==> config.mk <==
export PLATFORM = ihp-sg13g2
export DESIGN_NAME = cnn_frame_sequencer_flat
export DESIGN_NICKNAME = d
export VERILOG_FILES = /design/src/rtl/cnn_frame_sequencer_if.sv /design/src/rtl/cnn_frame_sequencer.sv /design/src/flat_wrapper.sv
export SDC_FILE = /design/constraint.sdc
export NUM_CORES = 1
export LEC_CHECK = 0
export ABC_AREA = 1
export BUFFER_PORTS_ARGS = -buffer_cell sg13g2_buf_1
export CORE_UTILIZATION = 61
export CTS_BUF_LIST = sg13g2_buf_2 sg13g2_buf_4 sg13g2_buf_8
export CTS_CLUSTER_DIAMETER = 100
export CTS_CLUSTER_SIZE = 8
export DETAILED_ROUTE_END_ITERATION = 16
export PLACE_DENSITY = 0.89
export REMOVE_ABC_BUFFERS = 1
export SLEW_MARGIN = 20
export SYNTH_ARGS = -nofsm -noshare
export SYNTH_HDL_FRONTEND = slang
export SYNTH_SLANG_ARGS = --single-unit
==> constraint.sdc <==
create_clock -name clk -period 2.2 [get_ports clk]
set_input_delay 0.11 -clock clk [delete_from_list [all_inputs] [get_ports clk]]
set_output_delay 0.11 -clock clk [all_outputs]
set_load 0.01 [all_outputs]
==> src/rtl/cnn_frame_sequencer_if.sv <==
// Stream bundle around the CNN frame sequencer.
// The s_* group carries frame beats into the sequencer and the m_* group
// carries results out of it. The slave modport is the sequencer's view;
// the master modport is the surrounding environment's view.
interface cnn_frame_sequencer_if;
  logic        s_valid;
  logic        s_ready;
  logic [15:0] s_data;
  logic        s_last;

  logic        m_valid;
  logic        m_ready;
  logic [15:0] m_data;
  logic        m_err;

  modport slave (
    input  s_valid, s_data, s_last, m_ready,
    output s_ready, m_valid, m_data, m_err
  );

  modport master (
    output s_valid, s_data, s_last, m_ready,
    input  s_ready, m_valid, m_data, m_err
  );
endinterface

==> src/rtl/cnn_frame_sequencer.sv <==
// CNN frame sequencer.
// Collects one frame (IMG_DIM*IMG_DIM row-major pixel beats followed by one
// label beat), hands it to the CNN top with a one-cycle start pulse, waits
// for completion and returns the CNN result over a valid/ready stream.
// Frames whose s_last lands on the wrong beat are dropped and counted.
// Optional feature macro: CNN_SEQ_TIMEOUT_EN adds a WAIT timeout that
// returns 16'h8000 with m_err set when the CNN top never completes.
//
// state    | meaning
// ---------+-----------------------------------------------------------
// ST_LOAD  | accepting pixel/label beats of a frame
// ST_DRAIN | frame overran its length; discard beats up to s_last
// ST_START | frame complete; cnn_start pulses for this single cycle
// ST_WAIT  | waiting for cnn_done (optionally bounded by a timeout)
// ST_OUT   | result presented on m_*; held until m_ready
module cnn_frame_sequencer #(
  parameter int IMG_DIM        = 4,
  parameter int TIMEOUT_CYCLES = 64
) (
  input  logic                                  clk,
  input  logic                                  rst,
  cnn_frame_sequencer_if.slave                  bus,
  output logic [IMG_DIM-1:0][IMG_DIM-1:0][15:0] image,
  output logic [15:0]                           label,
  output logic                                  cnn_start,
  input  logic                                  cnn_done,
  input  logic [15:0]                           cnn_result,
  output logic [7:0]                            frame_err_cnt
);

  localparam int N     = IMG_DIM * IMG_DIM;
  localparam int IDX_W = $clog2(N + 1);

  typedef enum logic [2:0] {
    ST_LOAD,
    ST_DRAIN,
    ST_START,
    ST_WAIT,
    ST_OUT
  } state_t;

  state_t           state_q, state_d;
  logic [IDX_W-1:0] idx_q, idx_d;
  logic             err_inc;
  logic             load_beat;
  logic             at_label;
  logic             tmo_hit;
  logic [15:0]      m_data_q;

  // The beat index reaching N means the next accepted beat is the label.
  assign at_label  = (idx_q == IDX_W'(N));
  assign load_beat = (state_q == ST_LOAD) && bus.s_valid;

`ifdef CNN_SEQ_TIMEOUT_EN
  localparam int TMO_W = $clog2(TIMEOUT_CYCLES + 1);

  logic [TMO_W-1:0] tmo_cnt_q;
  logic             m_err_q;

  // The last allowed WAIT cycle is the one where the count reads TIMEOUT_CYCLES-1.
  assign tmo_hit   = (state_q == ST_WAIT) && (tmo_cnt_q == TMO_W'(TIMEOUT_CYCLES - 1));
  assign bus.m_err = m_err_q;

  // WAIT-cycle counter: cleared while the start pulse goes out, counts every WAIT cycle.
  always_ff @(posedge clk) begin
    if (rst) begin
      tmo_cnt_q <= '0;
    end else if (state_q == ST_START) begin
      tmo_cnt_q <= '0;
    end else if (state_q == ST_WAIT) begin
      tmo_cnt_q <= tmo_cnt_q + TMO_W'(1);
    end
  end

  // Error flag: cleared by a real result, set by a timeout; cnn_done wins a tie.
  always_ff @(posedge clk) begin
    if (rst) begin
      m_err_q <= 1'b0;
    end else if (state_q == ST_WAIT) begin
      if (cnn_done) begin
        m_err_q <= 1'b0;
      end else if (tmo_hit) begin
        m_err_q <= 1'b1;
      end
    end
  end
`else
  assign tmo_hit   = 1'b0;
  assign bus.m_err = 1'b0;
`endif

  assign bus.m_data = m_data_q;

  // State and beat-index registers.
  always_ff @(posedge clk) begin
    if (rst) begin
      state_q <= ST_LOAD;
      idx_q   <= '0;
    end else begin
      state_q <= state_d;
      idx_q   <= idx_d;
    end
  end

  // Next state, beat index, error strobe and handshake outputs.
  always_comb begin
    state_d       = state_q;
    idx_d         = idx_q;
    err_inc       = 1'b0;
    bus.s_ready   = 1'b0;
    bus.m_valid   = 1'b0;
    cnn_start     = 1'b0;

    case (state_q)
      ST_LOAD: begin
        bus.s_ready = !rst;
        if (bus.s_valid) begin
          if (at_label) begin
            idx_d = '0;
            if (bus.s_last) begin
              state_d = ST_START;
            end else begin
              err_inc = 1'b1;
              state_d = ST_DRAIN;
            end
          end else if (bus.s_last) begin
            idx_d   = '0;
            err_inc = 1'b1;
          end else begin
            idx_d = idx_q + IDX_W'(1);
          end
        end
      end
      ST_DRAIN: begin
        bus.s_ready = !rst;
        if (bus.s_valid && bus.s_last) begin
          state_d = ST_LOAD;
        end
      end
      ST_START: begin
        cnn_start = !rst;
        state_d   = ST_WAIT;
      end
      ST_WAIT: begin
        if (cnn_done || tmo_hit) begin
          state_d = ST_OUT;
        end
      end
      ST_OUT: begin
        bus.m_valid = !rst;
        if (bus.m_ready) begin
          state_d = ST_LOAD;
        end
      end
      default: begin
        state_d = ST_LOAD;
        idx_d   = '0;
      end
    endcase
  end

  // Image/label capture; only LOAD writes them, so they are frozen while the CNN runs.
  always_ff @(posedge clk) begin
    if (rst) begin
      image <= '0;
      label <= '0;
    end else if (load_beat) begin
      if (at_label) begin
        label <= bus.s_data;
      end else begin
        for (int r = 0; r < IMG_DIM; r++) begin
          for (int c = 0; c < IMG_DIM; c++) begin
            if (idx_q == IDX_W'(r * IMG_DIM + c)) begin
              image[r][c] <= bus.s_data;
            end
          end
        end
      end
    end
  end

  // Result capture: CNN output on completion, otherwise the timeout marker.
  always_ff @(posedge clk) begin
    if (rst) begin
      m_data_q <= '0;
    end else if (state_q == ST_WAIT) begin
      if (cnn_done) begin
        m_data_q <= cnn_result;
      end else if (tmo_hit) begin
        m_data_q <= 16'h8000;
      end
    end
  end

  // Malformed-frame counter, saturating at 255.
  always_ff @(posedge clk) begin
    if (rst) begin
      frame_err_cnt <= '0;
    end else if (err_inc && (frame_err_cnt != 8'hFF)) begin
      frame_err_cnt <= frame_err_cnt + 8'd1;
    end
  end

endmodule

==> src/flat_wrapper.sv <==
// flat-port wrapper written by rule: the top's interface ports become plain ports
module cnn_frame_sequencer_flat 
#(
  parameter int IMG_DIM        = 4,
  parameter int TIMEOUT_CYCLES = 64
)
  (clk, rst, image, label, cnn_start, cnn_done, cnn_result, frame_err_cnt, bus_s_valid, bus_s_data, bus_s_last, bus_m_ready, bus_s_ready, bus_m_valid, bus_m_data, bus_m_err);
  cnn_frame_sequencer_if bus_i ();
  input  logic clk;
  input  logic rst;
  output logic [IMG_DIM-1:0][IMG_DIM-1:0][15:0] image;
  output logic [15:0] label;
  output logic cnn_start;
  input  logic cnn_done;
  input  logic [15:0] cnn_result;
  output logic [7:0] frame_err_cnt;
  input wire logic [$bits(bus_i.s_valid)-1:0] bus_s_valid;
  input wire logic [$bits(bus_i.s_data)-1:0] bus_s_data;
  input wire logic [$bits(bus_i.s_last)-1:0] bus_s_last;
  input wire logic [$bits(bus_i.m_ready)-1:0] bus_m_ready;
  output wire logic [$bits(bus_i.s_ready)-1:0] bus_s_ready;
  output wire logic [$bits(bus_i.m_valid)-1:0] bus_m_valid;
  output wire logic [$bits(bus_i.m_data)-1:0] bus_m_data;
  output wire logic [$bits(bus_i.m_err)-1:0] bus_m_err;
  assign bus_i.s_valid = bus_s_valid;
  assign bus_i.s_data = bus_s_data;
  assign bus_i.s_last = bus_s_last;
  assign bus_i.m_ready = bus_m_ready;
  assign bus_s_ready = bus_i.s_ready;
  assign bus_m_valid = bus_i.m_valid;
  assign bus_m_data = bus_i.m_data;
  assign bus_m_err = bus_i.m_err;
  cnn_frame_sequencer #(.IMG_DIM(IMG_DIM), .TIMEOUT_CYCLES(TIMEOUT_CYCLES)) u_core (.clk(clk), .rst(rst), .bus(bus_i), .image(image), .label(label), .cnn_start(cnn_start), .cnn_done(cnn_done), .cnn_result(cnn_result), .frame_err_cnt(frame_err_cnt));
endmodule
==> summary.md <==
| Metric | Value |
|---|---|
| Placed cell area | 0.0308 mm2 |
| Sequential fraction of the synthesis area | 54.4% |
| Switching power | 2160 uW |
| Vias in the first global route | 13100 |
| Crit path time final | 1.94 ns |
| Row cnt | 55 |
| Power per Cell Area | 370 mW/mm2 |
| Sequential power share | 66.3% |
| WP depth | 11 |
| Worst-path clk slew | 0.03 ns |
| Final worst-path cycle share | 88.3% |
| MaxCap Viol Count | 0 |
| Global-route wire length before repair | 96300 um |
| RSZ-0062 raised after global routing | false |
| DR WL/cell | 26.8 um |
| Cell leakage power | 0.901 uW |
| Remaining routing DRC violations | 0 |
| Pins over their fanout limit | 0 |
| Cell count after synthesis | 1659 |
| Clock tree sinks | 304 |
| Crit path max-delay family | simple AND/OR/NAND/NOR gates |
| CTS Buf Count | 47 |
| Initial antenna violation count | 0 |
| Die height | 247 um |
| Postcts setup bufs | 0 |
| Most Crowded Layer GR | Metal2 |
| Fin Clk Skew | 0.00507 ns |
| Share of cells above drive strength 1 | 9.69% |
| Hold WC Path Type | primary input to register |
| GR Layer Usage Metal4 | 0.829% |
| Drt total wl | 63500 um |
| Max clock buf depth | 3 |
| TAP cells | 0 |
| Clk pwr share | 25.4% |
| CP peak stage delay | 0.38 ns |
| Initial core utilization | 62.3% |
| Gpl congestion | 0.551 |
| Worst EP arrival | 2.11 ns |
| Metal2 Resource Use GR | 33.8% |
| Synth unique cells | 29 |
| Worst Setup Path Type | register to register |
| Fin cells | 2373 |
| CTS H-tree lvls | 3 |
| Max rail drop VDD | 7660 uV |
| Worst reg2reg path startpoint | u_core.state_q[0] |
| Status | complete, no violations |
| Setup_tns | 0 ns |
| Number of antenna-violating nets in the routed design | 0 |
| Synth Flop Type | dfrbpq_1 |
| PostCTS Resize Cnt | 0 |
| Clk root buf | buf_8 |
| GR Overflow Total | 0 |
| Slew margin rel. | 82.2% |
| Core area | 0.0439 mm2 |
| Capture point of the critical path | u_core.image[154] |
| Routed via count | 12900 |
| Worst Path Buf+Inv | 3 |
| FF+latch count, synth | 304 |
| Largest net degree at the start of global routing | 9 |
| Syn avg cell area | 16.5 um2 |
| Cts hold-fix bufs | 0 |
| Cell count after placement | 2324 |
| # fillers | 2025 |
| GRT Metal3 Usage | 21.3% |
| Initial DRC count | 943 |
| Clock latency on the worst-skew pair | 0.29 ns |
| Most frequent cells in the layout | buf_1, nor2_1, dfrbpq_1, tiehi, nand2_1 |
| Logic pwr share | 8.3% |
| Nets | 2411 |
| Critical-path top delay cell | nor3_2 |
| Slew Viols, Final | 0 |
| Setup crit start | u_core.state_q[0] |
| Overall routing resource usage | 13.6% |
| CP max FO | 8 |
| Die Area | 0.0609 mm2 |
| Port bufs | 336 |
| 1st-pass router iterations | 5 |
| Hold_ws | 0.0291 ns |
| Diode count | 0 |
| R2R depth | 11 |
| Io pins | 338 |
| Area growth, synth to finish | 16.9% |
| Crit path cell chain | nor2_2, nand2_2, nor2_2, nand2_2, nor3_2, buf_1, buf_1, buf_1, nand3_1, nand2_1, nor2_2 |
| Die W | 247 um |
| # setup viols final | 0 |
| Syn. warnings | 1 |
| Non-Filler Cell Area, Final | 0.0320 mm2 |
| Register-to-register setup slack | 0.26 ns |
| Hold Violations, Final | 0 |
| HPWL Detailed | 50400 um |
| Mapped cell area | 0.0274 mm2 |
| Fmax | 515 MHz |
| Internal power | 9680 uW |
| CTS tree | built |
| Crit end category | register |
| Commonest non-fill, non-tap cell in the layout | buf_1 |
| Post-DR vias/cell | 5.44 |
| Final Total Pwr | 11800 uW |
| Fraction of power spent switching nets | 18.2% |
| CP startpoint kind | register |
| Slew @ Worst Pin | 0.447 ns |
| Req. time, crit path | 2.37 ns |
| Worst R2R End | u_core.image[154] |
[worst min-delay path: cells and delay by family]
family                 cells  cell delay [ns]
AOI/OAI and AO/OA          2             0.11
buffers and inverters      1             0.05
[per-layer routing]
metal / vias up / wire [um]
Metal5: - / 39
Metal4: 10 / 3030
Metal3: 439 / 27900
Metal2: 5918 / 32500
Metal1: 6550 / -
[cell families (layout without fill, tap and decap cells)]
logic type      count (synthesis)  after routing  share of synthesized area (%)
compound gates                 97             97                           3.22
xor+xnor                        6              6                          0.318
buf+inv                       223            634                           10.6
flops                         304            304                           54.4
other cells                     2            305                         0.0531
simple gates                 1027           1027                           31.4
[metrics by stage]
step	worst slack [ns]	util [%]
4_1_cts	0.295	72.8
3_3_place_gp	0.449	70.2
2_1_floorplan	-0.427	-
5_1_grt	0.0688	72.8
3_5_place_dp	0.302	70.2
6_report	0.257	72.8
[state kept, by name (all words and copies together), names as in the netlist]
name and count:
u_core.state_q 3, u_core.label 16, u_core.image 256, u_core.bus.m_data 16, u_core.idx_q 5, u_core.frame_err_cnt 8
[worst min path at each step]
stage,depth (start not counted),slack [ns],end,startpoint
final,3,0.03,u_core.bus.m_data[0],cnn_result[0]
after global routing,3,0.001,u_core.bus.m_data[5],cnn_result[5]
after CTS,3,0.003,u_core.bus.m_data[1],cnn_result[1]
after detailed placement,2,0.28,u_core.bus.m_data[15],u_core.bus.m_data[15]
after global placement,2,0.27,u_core.bus.m_data[11],u_core.bus.m_data[11]
after floorplan,1,0.16,u_core.frame_err_cnt[2],rst
[power by group through the flow]
stage / sequential [uW] / clock (uW) / combinational, uW
after floorplan: 7930 / 0 / 588
after global placement: 7910 / 0 / 918
after detailed placement: 7920 / 0 / 958
after CTS: 7840 / 3010 / 969
after global routing: 7860 / 3220 / 1100
final: 7850 / 3010 / 988
[final cells by class]
class                      count  area (um2)  share of cell area (%)
sequential                   304       14900                    46.6
inverter                      73         450                    1.41
tie                          305        2210                    6.92
timing repair buffer         512        3720                    11.6
multi-input combinational   1130        9550                    29.9
clock buffer                  49        1160                    3.61
[synth_stat cells (2+ instances only)]
library cell	number	area share (%)
a21oi_1	43	1.4
buf_16	8	1.3
nand4_1	3	0.12
inv_8	4	0.27
xnor2_1	5	0.27
o21ai_1	54	1.8
nor3_2	7	0.42
nand2_2	2	0.080
dfrbpq_1	304	54
nor2_2	163	6.5
buf_2	7	0.23
buf_1	43	1.1
nand3_1	140	4.6
and2_1	11	0.36
inv_1	68	1.4
nand2b_1	3	0.099
buf_8	42	3.6
nand2_1	269	7.1
buf_4	50	2.7
nor2b_1	21	0.70
nor3_1	68	2.3
nor2_1	337	8.9
(Power assumes the default switching activity.)
